`config.mk`:
```
export PLATFORM = asap7
export DESIGN_NAME = clint
export DESIGN_NICKNAME = d
export VERILOG_FILES = /design/src/rtl/clint.sv
export SDC_FILE = /design/constraint.sdc
export NUM_CORES = 1
export LEC_CHECK = 0
export ABC_AREA = 0
export ABC_CLOCK_PERIOD_IN_PS = 1155
export BUFFER_PORTS_ARGS = -buffer_cell BUFx2_ASAP7_75t_R
export CAP_MARGIN = 20
export CORE_MARGIN = 1
export CORE_UTILIZATION = 46
export CORNER = TC
export DETAILED_ROUTE_END_ITERATION = 10
export PLACE_DENSITY_LB_ADDON = 0.12
export SYNTH_ARGS = -nofsm -noshare
export SYNTH_HDL_FRONTEND = slang
export SYNTH_SLANG_ARGS = --single-unit
```
`constraint.sdc`:
```
# times in ps, capacitances in fF
create_clock -name clk -period 1155 [get_ports clk]
set_clock_uncertainty 15 [all_clocks]
set_input_delay 231 -clock clk [delete_from_list [all_inputs] [get_ports clk]]
set_output_delay 231 -clock clk [all_outputs]
set_load 10 [all_outputs]
```
`src/rtl/clint.sv`:
```
// Core-local interruptor: msip, mtimecmp and mtime behind a valid/ready register port.
// Define CLINT_MTIME_WR_EN to make mtime writable; otherwise mtime writes are dropped.
module clint #(
    parameter int unsigned TICK_DIV = 1,
    parameter int unsigned ADDR_W   = 16
) (
    input  logic              clk,
    input  logic              rst,
    input  logic [ADDR_W-1:0] req_addr,
    input  logic              req_wen,
    input  logic [63:0]       req_wdata,
    input  logic [7:0]        req_wmask,
    input  logic              req_valid,
    output logic              req_ready,
    output logic [63:0]       resp_rdata,
    output logic              resp_err,
    output logic              resp_valid,
    input  logic              resp_ready,
    output logic              extint_software,
    output logic              extint_timer,
    output logic [63:0]       mtime_out
);

    localparam int unsigned PW = (TICK_DIV > 1) ? $clog2(TICK_DIV) : 1;
    localparam logic [ADDR_W-1:0] OFF_MSIP = ADDR_W'(16'h0000);
    localparam logic [ADDR_W-1:0] OFF_CMP  = ADDR_W'(16'h4000);
    localparam logic [ADDR_W-1:0] OFF_TIME = ADDR_W'(16'hBFF8);

    logic [1:0]        rst_sync;
    logic              rst_n;
    logic              msip;
    logic [63:0]       mtimecmp;
    logic [63:0]       mtime;
    logic [PW-1:0]     presc;
    logic              accept;
    logic              tick;
    logic [ADDR_W-1:0] addr_word;
    logic              hit_msip;
    logic              hit_cmp;
    logic              hit_time;
    logic [63:0]       wmask64;
    logic [63:0]       rd_data;
    logic              rd_err;
    logic              msip_wr;
    logic [63:0]       cmp_wr;
`ifdef CLINT_MTIME_WR_EN
    logic [63:0]       time_wr;
`endif

    assign rst_n     = rst_sync[1];
    assign req_ready = !resp_valid || resp_ready;
    assign accept    = req_valid && req_ready;
    assign mtime_out = mtime;
    assign addr_word = req_addr & ~ADDR_W'(7);

    // Reset asserts asynchronously, deasserts after two clk edges
    always_ff @(posedge clk or negedge rst) begin
        if (!rst) begin
            rst_sync <= 2'b00;
        end else begin
            rst_sync <= {rst_sync[0], 1'b1};
        end
    end

    always_comb begin
        tick = 1'b1;
        if (TICK_DIV > 1) begin
            tick = (presc == PW'(TICK_DIV - 1));
        end
    end

    // Address decode, read mux and byte-merged write values
    always_comb begin
        wmask64 = '0;
        rd_data = '0;
        for (int i = 0; i < 8; i++) begin
            wmask64[8*i +: 8] = {8{req_wmask[i]}};
        end
        hit_msip = (addr_word == OFF_MSIP);
        hit_cmp  = (addr_word == OFF_CMP);
        hit_time = (addr_word == OFF_TIME);
        rd_err   = !(hit_msip || hit_cmp || hit_time);
        if (!req_wen) begin
            if (hit_msip) begin
                rd_data = {63'd0, msip};
            end else if (hit_cmp) begin
                rd_data = mtimecmp;
            end else if (hit_time) begin
                rd_data = mtime;
            end
        end
        msip_wr = req_wmask[0] ? req_wdata[0] : msip;
        cmp_wr  = (mtimecmp & ~wmask64) | (req_wdata & wmask64);
`ifdef CLINT_MTIME_WR_EN
        time_wr = (mtime & ~wmask64) | (req_wdata & wmask64);
`endif
    end

    always_ff @(posedge clk or negedge rst_n) begin
        if (!rst_n) begin
            presc <= '0;
        end else if (TICK_DIV > 1) begin
            presc <= tick ? '0 : presc + PW'(1);
        end
    end

    // Architectural registers; an mtime write beats a coincident tick
    always_ff @(posedge clk or negedge rst_n) begin
        if (!rst_n) begin
            msip     <= 1'b0;
            mtimecmp <= '1;
            mtime    <= '0;
        end else begin
            if (accept && req_wen && hit_msip) begin
                msip <= msip_wr;
            end
            if (accept && req_wen && hit_cmp) begin
                mtimecmp <= cmp_wr;
            end
`ifdef CLINT_MTIME_WR_EN
            if (accept && req_wen && hit_time) begin
                mtime <= time_wr;
            end else if (tick) begin
                mtime <= mtime + 64'd1;
            end
`else
            if (tick) begin
                mtime <= mtime + 64'd1;
            end
`endif
        end
    end

    always_ff @(posedge clk or negedge rst_n) begin
        if (!rst_n) begin
            resp_valid <= 1'b0;
            resp_rdata <= '0;
            resp_err   <= 1'b0;
        end else if (accept) begin
            resp_valid <= 1'b1;
            resp_rdata <= rd_data;
            resp_err   <= rd_err;
        end else if (resp_ready) begin
            resp_valid <= 1'b0;
        end
    end

    always_ff @(posedge clk or negedge rst_n) begin
        if (!rst_n) begin
            extint_software <= 1'b0;
            extint_timer    <= 1'b0;
        end else begin
            extint_software <= msip;
            extint_timer    <= (mtime >= mtimecmp);
        end
    end

endmodule
```
; Yosys cells after proc, flatten, opt, wreduce, memory -nomap -nowiden
; Index checks and enable logic that the tools add are counted.
; Widths: inputs -> output; s select.
[word_totals]
reg_bits = 199
latch_bits = 0
ramBits = 0
rom_bits = 0
n_memories = 0
[classes]
addsub = 1
n_mul = 0
n_div = 0
n_lt_le_gt_ge = 1
n_eq_ne = 2
shifts = 0
n_mux = 6
bitwise = 4
reduce_logical = 12
[ops]
columns = operator, n
row1 = $mux 64, 4
row2 = $and 64x64->64, 2
row3 = $add 64x1->64 const B, 1
row4 = $ge 64x64->1, 1
row5 = $not 64->64, 1
row6 = $or 64x64->64, 1
row7 = $logic_not 16->1, 1
row8 = $eq 13x12->1 const B, 1
row9 = $eq 13x13->1 const B, 1
row10 = $logic_and 1x1->1, 4
row11 = $logic_or 1x1->1, 3
row12 = $logic_not 1->1, 2
row13 = $mux 1, 2
row14 = $reduce_and 2->1, 1
row15 = $reduce_bool 2->1, 1

; Logic depth before layout (Yosys ltp)
; Gate-level depths: netlist of run 1.
[logic_depth]
depth_word = 6
ltp_mapped = 11

; Worst setup path before layout of run 1
; Ideal clock, no wire load.
[synth_path]
kind = in2reg
from = input port req_addr[9]
to = register mtimecmp[7]
setup_ps = 18.8
arrival_time_ps = 564.6
t_required_ps = 1121.2
setup_slack_ps = 556.5
stages = 10
n_path_buf = 2
path_cell_list = OR4x1 -> OR5x1 -> OR5x1 -> INVx1 -> AND4x1 -> BUFx3 -> NAND2x1 -> BUFx2 -> NAND2x1 -> OA21x2
[synth_between]
elab_chain_len = 2
[synth_rtl]
columns = element, line_no
row1 = from (decl), 9  ; input logic [ADDR_W-1:0] req_addr,
row2 = $eq 13x12->1, 80  ; hit_cmp = (addr_word == OFF_CMP);
row3 = $logic_and 1x1->1, 117  ; if (accept && req_wen && hit_cmp) begin
row4 = to (signal assigned), 118  ; mtimecmp <= cmp_wr;
row5 = to (decl), 32  ; logic [63:0] mtimecmp;
; No other way between the ends.
; A chain may end at the register's enable or synchronous reset.

; Worst setup path in the final report of run 1
[layout_path]
from = input port req_addr[9]
to = register mtimecmp[23]
; The elaborated chain is that of the path after synthesis.

==> results.md, run 1 <==
- Layout fillers: 1,868
- Ys Warns: 1
- Max-cap viol count: 0
- Multi-input gate area: 70.9 um^2
- Die W: 20.5 um
- Worst Setup EP: mtimecmp[23]
- Largest net degree at the start of global routing: 105
- Top delay family on crit path: simple AND/OR/NAND/NOR gates
- Cell variety after synth: 39
- Cell Rows: 68
- Total Wirelength: 3570 um
- DRC Markers: 0
- Number of diodes: 0
- Post-DP HPWL: 2610 um
- R2R setup slack: 646 ps
- M2 wire length: 1410 um
- M4 wire length: 358 um
- Critical Path AT: 667 ps
- Via density: 7.21
- CP required: 1202 ps
- Count of final hold-check violations: 0
- Sequential fraction of the synthesis area: 47.7%
- Share of cells above drive strength 1: 37.2%
- I/O pins: 226
- Worst Path Buf+Inv: 3
- Leakage power total: 157 nW
- Vias in the first global route: 10,200
- FFs w/ async S/R, synth: 100%
- Post-Place Cells: 1,533
- Number of port buffers: 222
- Later-pin clock latency in the skew report: 90 ps
- WHS: 32.1 ps
- Initial core utilization: 46.5%
- Setup repair after global routing missed its margin: false
- Slew Viols, Final: 0
- Hold crit path type: reg -> reg
- Num CTS Buffers: 17
- PD cells: 1610 nW/um^2
- Avg Cell Area, Syn: 0.155 um^2
- H-tree Lvls: 4
- Setup Buffers After CTS: 0
- Fin crit share: 53.6%
- Top post-synthesis cells by area: DFFASRHQNx1 48%, OAI22x1 6.2%, OA22x2 5.8%
- Finished Layout Cells: 1,565
- M3 WL: 1680 um
- CTS clk-pin slew, worst paths: 17 ps
- End of the worst register-to-register path: mtime_out[63]
- Synth area leader: DFFASRHQNx1
- CTS tree: done
- Fin util: 55.4%
- Post-Syn Instances: 1,024
- Root Buffer: BUFx4
- Clock buffer depth: 2
- Top cell type's share of synthesized area: 47.7%
- Die Y: 20.5 um
- Synth Flop Type: DFFASRHQNx1
- CP cell instances: BUFx2 > OR4x1 > OR5x1 > OR5x1 > INVx1 > AND4x1 > BUFx3 > NAND2x1 > NAND2x1 > OA21x2
- Slowest-stage cell, CP: AND4x1
- Worst VDD drop: 0.000766 V
- GRT Overall Usage: 10.2%
- Worst Path Class, Setup: in -> reg
- Start point of the critical path: req_addr[9]
- Reg2reg start: mtime_out[1]
- Yosys reg bits: 199
- Status: finished, final reports clean
- Drt pass-1 iters: 4
- 1st-iter DRT viols: 235
- Beginning of the worst hold path: rst_sync[0]
- Peak Freq: 1.61 GHz
- Fin nets: 1,509
- Final setup violation count: 0
- Startpoint Class: input port
- Global route overflow: 0
- Least-Margin Pin Slew: 308 ps
- Total negative slack: 0 ps
- Clock sink total: 199
- Post-DRT Antenna Nets: 0
- Area growth from synthesis to layout: 19.1%
- Endpoint type of the worst setup path: register
- CP max stage delay: 78 ps
- DR WL/cell: 2.28 um
- Worst Reg-to-Reg Cells: 8
- Global-route wire length before repair: 5530 um
- # hold bufs at CTS: 0
- Full die area: 422 um^2
- Synth Cell Area: 158 um^2
- Via Count: 11,300
- Sequential Area: 75.4 um^2
- GP Congestion: 0.548
- Crit path max fanout: 21
- Core Box Area: 340 um^2
- Post-CTS sizing: 0
- Crit path time final: 619 ps
- Stages on the worst setup path: 10
- Max-slew headroom at the worst pin: 3.83%
## worst min path at each step
stage | cells after the start | slack, ps | endpoint
detailed placement | 1 | 33 | rst_sync[1]
floorplan | 1 | 32 | rst_sync[1]
global route | 1 | 33 | rst_sync[1]
CTS | 1 | 33 | rst_sync[1]
finish | 1 | 32 | rst_sync[1]
global placement | 1 | 32 | rst_sync[1]
## registers in the layout (all words and copies together) (netlist names)
signal           flops
mtime_out           64
rst_sync             2
extint_software      1
resp_err             1
msip                 1
extint_timer         1
resp_valid           1
resp_rdata          64
mtimecmp            64
## worst reg2reg max path, stage by stage (launching register included)
cell         delay, ps
DFFASRHQNx1         83
OR5x2               70
OR5x2               73
OR2x6               39
OR4x1               67
OR3x1               45
OR4x2               56
NOR2x2              15
XNOR2x1             22
## layer usage
| metal | global-route usage [%] | vias up | part of all wire, % |
|---|---|---|---|
| M7 | 0 | - | 0 |
| M6 | 0 | 0 | 0 |
| M5 | 2.69 | 0 | 3.2 |
| M4 | 3.86 | 132 | 10 |
| M3 | 19.4 | 709 | 47 |
| M2 | 24.7 | 6375 | 39 |
| M1 | - | 4067 | - |
## Yosys cell counts, drive strengths merged (11+ instances only)
library cell and n:
OAI22 67, OA21 45, OA211 13, OR3 36, OA22 63, AO21 43
AND3 28, INV 168, XNOR2 47, NAND2 58, DFFASRHQN 199, AND2 24
OAI21 15, OR5 11, BUF 56, OR4 22, XOR2 31, NOR2 17
AOI21 11, MAJ 21, OR2 17
## cell type report
| cell class | instances | area share [%] |
|---|---|---|
| clock buffers | 22 | 2.24 |
| clock inverters | 10 | 0.425 |
| inverters | 168 | 3.92 |
| multi-input cells | 600 | 37.6 |
| flip-flops and latches | 199 | 40.0 |
| well taps | 136 | 2.10 |
| tie cells | 200 | 4.64 |
| repair buffers | 230 | 9.02 |
## through the flow
step	area, um^2	power, mW	worst slack [ps]
floorplan	167	0.144	227
global placement	183	0.152	455
detailed placement	183	0.152	452
CTS	189	0.305	541
global route	189	0.312	525
finish	189	0.303	536
## cell usage in the layout, fill, tap and decap left out, types with 2 or more instances in the layout
cell type | synthesis | layout
AO221x1 | 5 | 5
TIEHIx1 | 1 | 200
AOI21x1 | 11 | 11
AO22x1 | 9 | 9
BUFx6f | 3 | 2
OA21x2 | 45 | 45
MAJx2 | 21 | 21
AND3x1 | 28 | 28
OAI21x1 | 15 | 15
OR4x2 | 4 | 4
OR3x1 | 36 | 36
AO21x1 | 43 | 43
BUFx10 | 0 | 19
XNOR2x1 | 2 | 2
DFFASRHQNx1 | 199 | 199
BUFx2 | 45 | 223
INVx3 | 0 | 6
NOR2x1 | 16 | 16
AND2x2 | 24 | 24
INVx4 | 0 | 4
INVx1 | 168 | 167
XNOR2x2 | 45 | 45
OAI22x1 | 67 | 67
AND4x1 | 6 | 6
NOR3x1 | 2 | 2
OR4x1 | 18 | 18
XOR2x2 | 31 | 31
NAND2x1 | 58 | 58
OA211x2 | 13 | 13
OR2x2 | 15 | 15
OR5x2 | 3 | 3
BUFx3 | 7 | 6
OR5x1 | 8 | 8
AOI22x1 | 6 | 6
OA22x2 | 63 | 63
## cells by family (layout without fill, tap and decap cells)
| logic type | after synthesis | in the layout | share of synthesized area, % |
|---|---|---|---|
| AO/OA/AOI/OAI | 280 | 280 | 22.2 |
| XOR/XNOR | 78 | 78 | 7.92 |
| adder cells (fa/ha/maj) | 21 | 21 | 1.74 |
| buffers and inverters | 224 | 430 | 7.49 |
| flip-flops | 199 | 199 | 47.7 |
| other | 1 | 200 | 0.0276 |
| AND/OR/NAND/NOR | 221 | 221 | 12.9 |
## report_power, final
group / switching, mW / total (mW) / internal (mW)
clock network: 0.0762 / 0.155 / 0.0788
logic: 0.0172 / 0.0226 / 0.00532
registers: 0.000182 / 0.126 / 0.125
Power figures use the tool's default switching activity.
==> run 2: changes to the inputs <==
--- a/config.mk
+++ b/config.mk
@@ -6,7 +6,7 @@
 export NUM_CORES = 1
 export LEC_CHECK = 0
 export ABC_AREA = 0
-export ABC_CLOCK_PERIOD_IN_PS = 1155
+export ABC_CLOCK_PERIOD_IN_PS = 582
 export BUFFER_PORTS_ARGS = -buffer_cell BUFx2_ASAP7_75t_R
 export CAP_MARGIN = 20
 export CORE_MARGIN = 1
==> constraint.sdc (replaced) <==
# times in ps, capacitances in fF
create_clock -name clk -period 582 [get_ports clk]
set_clock_uncertainty 15 [all_clocks]
set_input_delay 116.4 -clock clk [delete_from_list [all_inputs] [get_ports clk]]
set_output_delay 116.4 -clock clk [all_outputs]
set_load 10 [all_outputs]
==> results.md, run 2 (synthesis gave the netlist of run 1 again) <==
- Commonest cells after routing, fill and taps aside: 227 x BUFx2, 200 x TIEHIx1, 199 x DFFASRHQNx1, 167 x INVx1, 67 x OAI22x1 (was 223 x BUFx2, 200 x TIEHIx1, 199 x DFFASRHQNx1, 167 x INVx1, 67 x OAI22x1)
- Total Wirelength: 3520 um (was 3570 um)
- Worst VDD drop: 0.00165 V (was 0.000766 V)
- Number of diodes: 0 (unchanged)
- CP required: 632 ps (was 1202 ps)
- Hold crit path type: in -> async (was reg -> reg)
- Core Box Area: 340 um^2 (unchanged)
- End of the worst register-to-register path: mtime_out[63] (unchanged)
- Max-slew headroom at the worst pin: 43.8% (was 3.83%)
- H-tree Lvls: 4 (unchanged)
- Count of final hold-check violations: 0 (unchanged)
- Via density: 7.16 (was 7.21)
- P_sw: 0.177 mW (was 0.0935 mW)
- Status: finished, final reports clean (unchanged)
- Final setup violation count: 0 (unchanged)
- Clock buffer depth: 2 (unchanged)
- Total negative slack: 0 ps (unchanged)
- Leakage power total: 159 nW (was 157 nW)
- R2R setup slack: 80 ps (was 646 ps)
- CTS tree: done (unchanged)
- Post-DRT Antenna Nets: 0 (unchanged)
- Global route overflow: 0 (unchanged)
- Vias in the first global route: 10,200 (about the same)
- PD cells: 3180 nW/um^2 (was 1610 nW/um^2)
- Slew Viols, Final: 0 (unchanged)
- Clock sink total: 199 (unchanged)
- 1st-iter DRT viols: 301 (was 235)
- Number of port buffers: 222 (unchanged)
- Worst Reg-to-Reg Cells: 8 (unchanged)
- Setup repair after global routing missed its margin: false (unchanged)
- Fin crit share: 86.2%
- Sequential share of power: 41.3% (was 41.4%)
- Fin util: 55.8% (was 55.4%)
- Endpoint type of the worst setup path: register (unchanged)
- Post-DP HPWL: 2630 um (was 2610 um)
- Worst Path Class, Setup: reg -> reg (was in -> reg)
- Peak Freq: 1.99 GHz
- Clock power frac: 51.1% (about the same)
- CTS clk-pin slew, worst paths: 18 ps (was 17 ps)
- Layout fillers: 1,849 (was 1,868)
- Crit path time final: 502 ps
- DR WL/cell: 2.24 um (was 2.28 um)
- Cell Rows: 68 (unchanged)
- Reg2reg start: mtime_out[1] (unchanged)
- Crit path max fanout: 8 (was 21)
- Root Buffer: BUFx4 (unchanged)
- Setup Buffers After CTS: 0 (unchanged)
- P_int: 0.426 mW (was 0.209 mW)
- Sw Ratio: 29.4% (was 30.8%)
- GP Congestion: 0.554 (was 0.548)
- Post-Place Cells: 1,538 (was 1,533)
- Global-route wire length before repair: 5400 um (was 5530 um)
- Full die area: 422 um^2 (unchanged)
- Later-pin clock latency in the skew report: 88 ps (was 90 ps)
- Largest net degree at the start of global routing: 94 (was 105)
- Die W: 20.5 um (unchanged)
- Fin nets: 1,516 (was 1,509)
- DRC Markers: 0 (unchanged)
- Area growth from synthesis to layout: 19.8% (was 19.1%)
- Startpoint Class: register (was input port)
- Finished Layout Cells: 1,571 (was 1,565)
- Drt pass-1 iters: 4 (unchanged)
- Commonest non-fill, non-tap cell in the layout: BUFx2 (unchanged)
- Least-Margin Pin Slew: 180 ps (was 308 ps)
- Num CTS Buffers: 17 (unchanged)
- Via Count: 11,200 (was 11,300)
- I/O pins: 226 (unchanged)
- Max-cap viol count: 0 (unchanged)
- GRT Overall Usage: 9.99% (was 10.2%)
- Initial core utilization: 46.5% (unchanged)
- Share of cells above drive strength 1: 37.4% (was 37.2%)
- Die Y: 20.5 um (unchanged)
- Logic pwr share: 7.6% (was 7.5%)
- Critical Path AT: 551 ps (was 667 ps)
[run 2: layer usage]
layer	global-route usage (%)	vias to the layer above	routed length (um)
M1	-	4081	-
M2	23.7	6380	1380
M3	19.2	651	1690
M4	3.67	129	336
M5	2.63	0	113
M6	0	0	0
M7	0	-	0
[run 2: what timing repair did]
action                    4_1_cts  5_1_grt
resized for setup               0        0
hold buffers                    1        0
hold endpoints to repair        2        0
[run 2: through the flow]
step | setup WS [ps] | power (mW) | hold slack, ps | area (um^2)
floorplan | 73.6 | 0.285 | 31.6 | 167
global placement | 60.1 | 0.301 | 32.9 | 184
detailed placement | 56.1 | 0.301 | 34.1 | 184
CTS | 81.6 | 0.607 | 12.0 | 189
global route | 70.3 | 0.622 | 9.45 | 190
finish | 80.3 | 0.603 | 16.2 | 190
[run 2: worst max-delay path, cell delays in order, from the launching register on]
cell	delay (ps)
DFFASRHQNx1	82
OR5x2	70
OR5x2	72
OR2x6	38
OR4x1	64
OR3x1	39
OR4x2	55
NOR2x2	15
XNOR2x1	22
[run 2: final cells by class]
class | count | area, um^2 | area share (%)
Sequential cell | 199 | 75.4 | 39.8
Clock buffer | 26 | 4.65 | 2.45
Timing Repair Buffer | 237 | 18.1 | 9.53
Tie cell | 200 | 8.75 | 4.61
Multi-Input combinational cell | 600 | 70.9 | 37.4
Inverter | 168 | 7.42 | 3.91
Tap cell | 136 | 3.97 | 2.09
Clock inverter | 5 | 0.408 | 0.215
[run 2: how the worst max path moves through the flow]
stage               cells after the start             to         start
finish                                  8  mtime_out[63]  mtime_out[1]
detailed placement                     10   mtimecmp[19]   req_addr[9]
floorplan                               1    mtimecmp[0]   rst_sync[1]
global placement                       10   mtimecmp[23]   req_addr[9]
CTS                                     8  mtime_out[63]  mtime_out[1]
global route                            8  mtime_out[63]  mtime_out[1]
[run 2: power by group through the flow]
stage          combinational, mW  sequential, mW  clock (mW)
2_1_floorplan             0.0283           0.256           0
3_3_place_gp              0.0445           0.256           0
3_5_place_dp              0.0447           0.256           0
4_1_cts                   0.0449           0.250       0.312
5_1_grt                   0.0489           0.249       0.324
6_report                  0.0459           0.249       0.308
==> run 3: changes to the inputs <==
--- a/config.mk
+++ b/config.mk
@@ -6,12 +6,13 @@
 export NUM_CORES = 1
 export LEC_CHECK = 0
 export ABC_AREA = 0
-export ABC_CLOCK_PERIOD_IN_PS = 582
+export ABC_CLOCK_PERIOD_IN_PS = 570
 export BUFFER_PORTS_ARGS = -buffer_cell BUFx2_ASAP7_75t_R
 export CAP_MARGIN = 20
 export CORE_MARGIN = 1
 export CORE_UTILIZATION = 46
 export CORNER = TC
+export CTS_BUF_LIST = BUFx4_ASAP7_75t_R BUFx8_ASAP7_75t_R BUFx16f_ASAP7_75t_R
 export DETAILED_ROUTE_END_ITERATION = 10
 export PLACE_DENSITY_LB_ADDON = 0.12
 export SYNTH_ARGS = -nofsm -noshare
==> constraint.sdc (replaced) <==
# times in ps, capacitances in fF
create_clock -name clk -period 570 [get_ports clk]
set_clock_uncertainty 15 [all_clocks]
set_input_delay 114 -clock clk [delete_from_list [all_inputs] [get_ports clk]]
set_output_delay 114 -clock clk [all_outputs]
set_load 10 [all_outputs]
==> results.md, run 3 (synthesis gave the netlist of run 1 again) <==
- Share of cells above drive strength 1: 37.5% (was 37.4%)
- PD cells: 3660 nW/um^2 (was 3180 nW/um^2)
- Later-pin clock latency in the skew report: 111 ps (was 88 ps)
- Crit path max fanout: 8 (unchanged)
- DRC Markers: 0 (unchanged)
- Hold crit path type: in -> async (unchanged)
- GRT Overall Usage: 10.3% (was 9.99%)
- Max-cap viol count: 0 (unchanged)
- Via density: 7.15 (was 7.16)
- Area growth from synthesis to layout: 20.9% (was 19.8%)
- Crit path time final: 496 ps (was 502 ps)
- Least-Margin Pin Slew: 258 ps (was 180 ps)
- Final setup violation count: 0 (unchanged)
- Fin crit share: 87.0% (was 86.2%)
- Core Box Area: 340 um^2 (unchanged)
- Post-Place Cells: 1,540 (was 1,538)
- Num CTS Buffers: 17 (unchanged)
- Post-DRT Antenna Nets: 0 (unchanged)
- Leakage power total: 162 nW (was 159 nW)
- Fin nets: 1,518 (was 1,516)
- Setup repair after global routing missed its margin: false (unchanged)
- Drt pass-1 iters: 4 (unchanged)
- Largest net degree at the start of global routing: 95 (was 94)
- Endpoint type of the worst setup path: register (unchanged)
- Pwr Total: 0.700 mW (was 0.603 mW)
- Via Count: 11,200 (about the same)
- Vias in the first global route: 10,400 (was 10,200)
- Worst Path Class, Setup: reg -> reg (unchanged)
- 1st-iter DRT viols: 223 (was 301)
- H-tree Lvls: 4 (unchanged)
- Number of port buffers: 222 (unchanged)
- Number of diodes: 0 (unchanged)
- CTS clk-pin slew, worst paths: 16 ps (was 18 ps)
- I/O pins: 226 (unchanged)
- Cell Rows: 68 (unchanged)
- Total Wirelength: 3590 um (was 3520 um)
- Worst VDD drop: 0.00238 V (was 0.00165 V)
- Total negative slack: 0 ps (unchanged)
- Root Buffer: BUFx4 (unchanged)
- Startpoint Class: register (unchanged)
- Initial core utilization: 46.5% (unchanged)
- Global route overflow: 0 (unchanged)
- Die Y: 20.5 um (unchanged)
- Finished Layout Cells: 1,573 (was 1,571)
- Clock buffer depth: 2 (unchanged)
- Global-route wire length before repair: 5560 um (was 5400 um)
- Commonest non-fill, non-tap cell in the layout: BUFx2 (unchanged)
- Post-CTS sizing: 0 (unchanged)
- Status: finished, final reports clean (unchanged)
- Max-slew headroom at the worst pin: 19.4% (was 43.8%)
- CTS tree: done (unchanged)
- CP required: 643 ps (was 632 ps)
- Clock sink total: 199 (unchanged)
- Die W: 20.5 um (unchanged)
- GP Congestion: 0.554 (about the same)
- Slew Viols, Final: 0 (unchanged)
- Post-DP HPWL: 2650 um (was 2630 um)
- Count of final hold-check violations: 0 (unchanged)
- Critical Path AT: 568 ps (was 551 ps)
- Full die area: 422 um^2 (unchanged)
- Peak Freq: 2.02 GHz (was 1.99 GHz)
- DR WL/cell: 2.28 um (was 2.24 um)
- Commonest cells after routing, fill and taps aside: 224 x BUFx2, 200 x TIEHIx1, 199 x DFFASRHQNx1, 167 x INVx1, 67 x OAI22x1 (was 227 x BUFx2, 200 x TIEHIx1, 199 x DFFASRHQNx1, 167 x INVx1, 67 x OAI22x1)
## run 3: final cells by class
type                       count  area, um^2
inverter                     168        7.42
multi-input combinational    600        70.9
timing repair buffer         239        18.0
tap                          136        3.97
sequential                   199        75.4
fill                        1916         149
tie                          200        8.75
clock inverter                 7       0.539
clock buffer                  24        6.24
## run 3: critical path, cell delays in order (launching register included)
cell         delay, ps
DFFASRHQNx1         76
OR5x2               70
OR5x2               72
OR2x6               38
OR4x1               65
OR3x1               39
OR4x2               55
NOR2x2              14
XNOR2x1             22
## run 3: per-layer routing
layer	share of wire (%)	routed length, um	global-route usage (%)
M4	10	361	3.51
M6	0	0	0
M5	3.1	112	2.75
M2	39	1400	24.2
M7	0	0	0
M3	48	1710	20.0
## run 3: path summary, 6_finish.rpt
kind,start,to,slack [ps],cells past startpoint
setup / recovery,mtime_out[0],mtime_out[63],74,8
hold / removal,rst,rst_sync[1],8,3
setup reg to reg,mtime_out[0],mtime_out[63],74,8
hold reg to reg,rst_sync[0],rst_sync[1],32,1
max in group asynchronous,rst_sync[1],mtimecmp[57],265,2
min in group clk,req_wdata[11],mtimecmp[11],9,3
## run 3: where the power goes
part	leakage [nW]	switching, mW	internal, mW
registers	31.1	0.000419	0.255
clock network	10.2	0.162	0.236
logic	121	0.0347	0.0113
## run 3: per-stage QoR
step	worst slack (ps)	util (%)	area [um^2]	hold WS [ps]
5_1_grt	62.2	56.3	191	1.28
3_5_place_dp	44.5	54.2	184	33.5
4_1_cts	71.6	56.3	191	3.70
2_1_floorplan	61.6	-	167	31.6
3_3_place_gp	48.0	54.2	184	32.7
6_report	74.3	56.3	191	8.40
## run 3: timing repair
action                                 in CTS  in global routing
endpoints found under the hold margin       2                  0
setup buffers                               0                  0
hold buffers                                2                  0
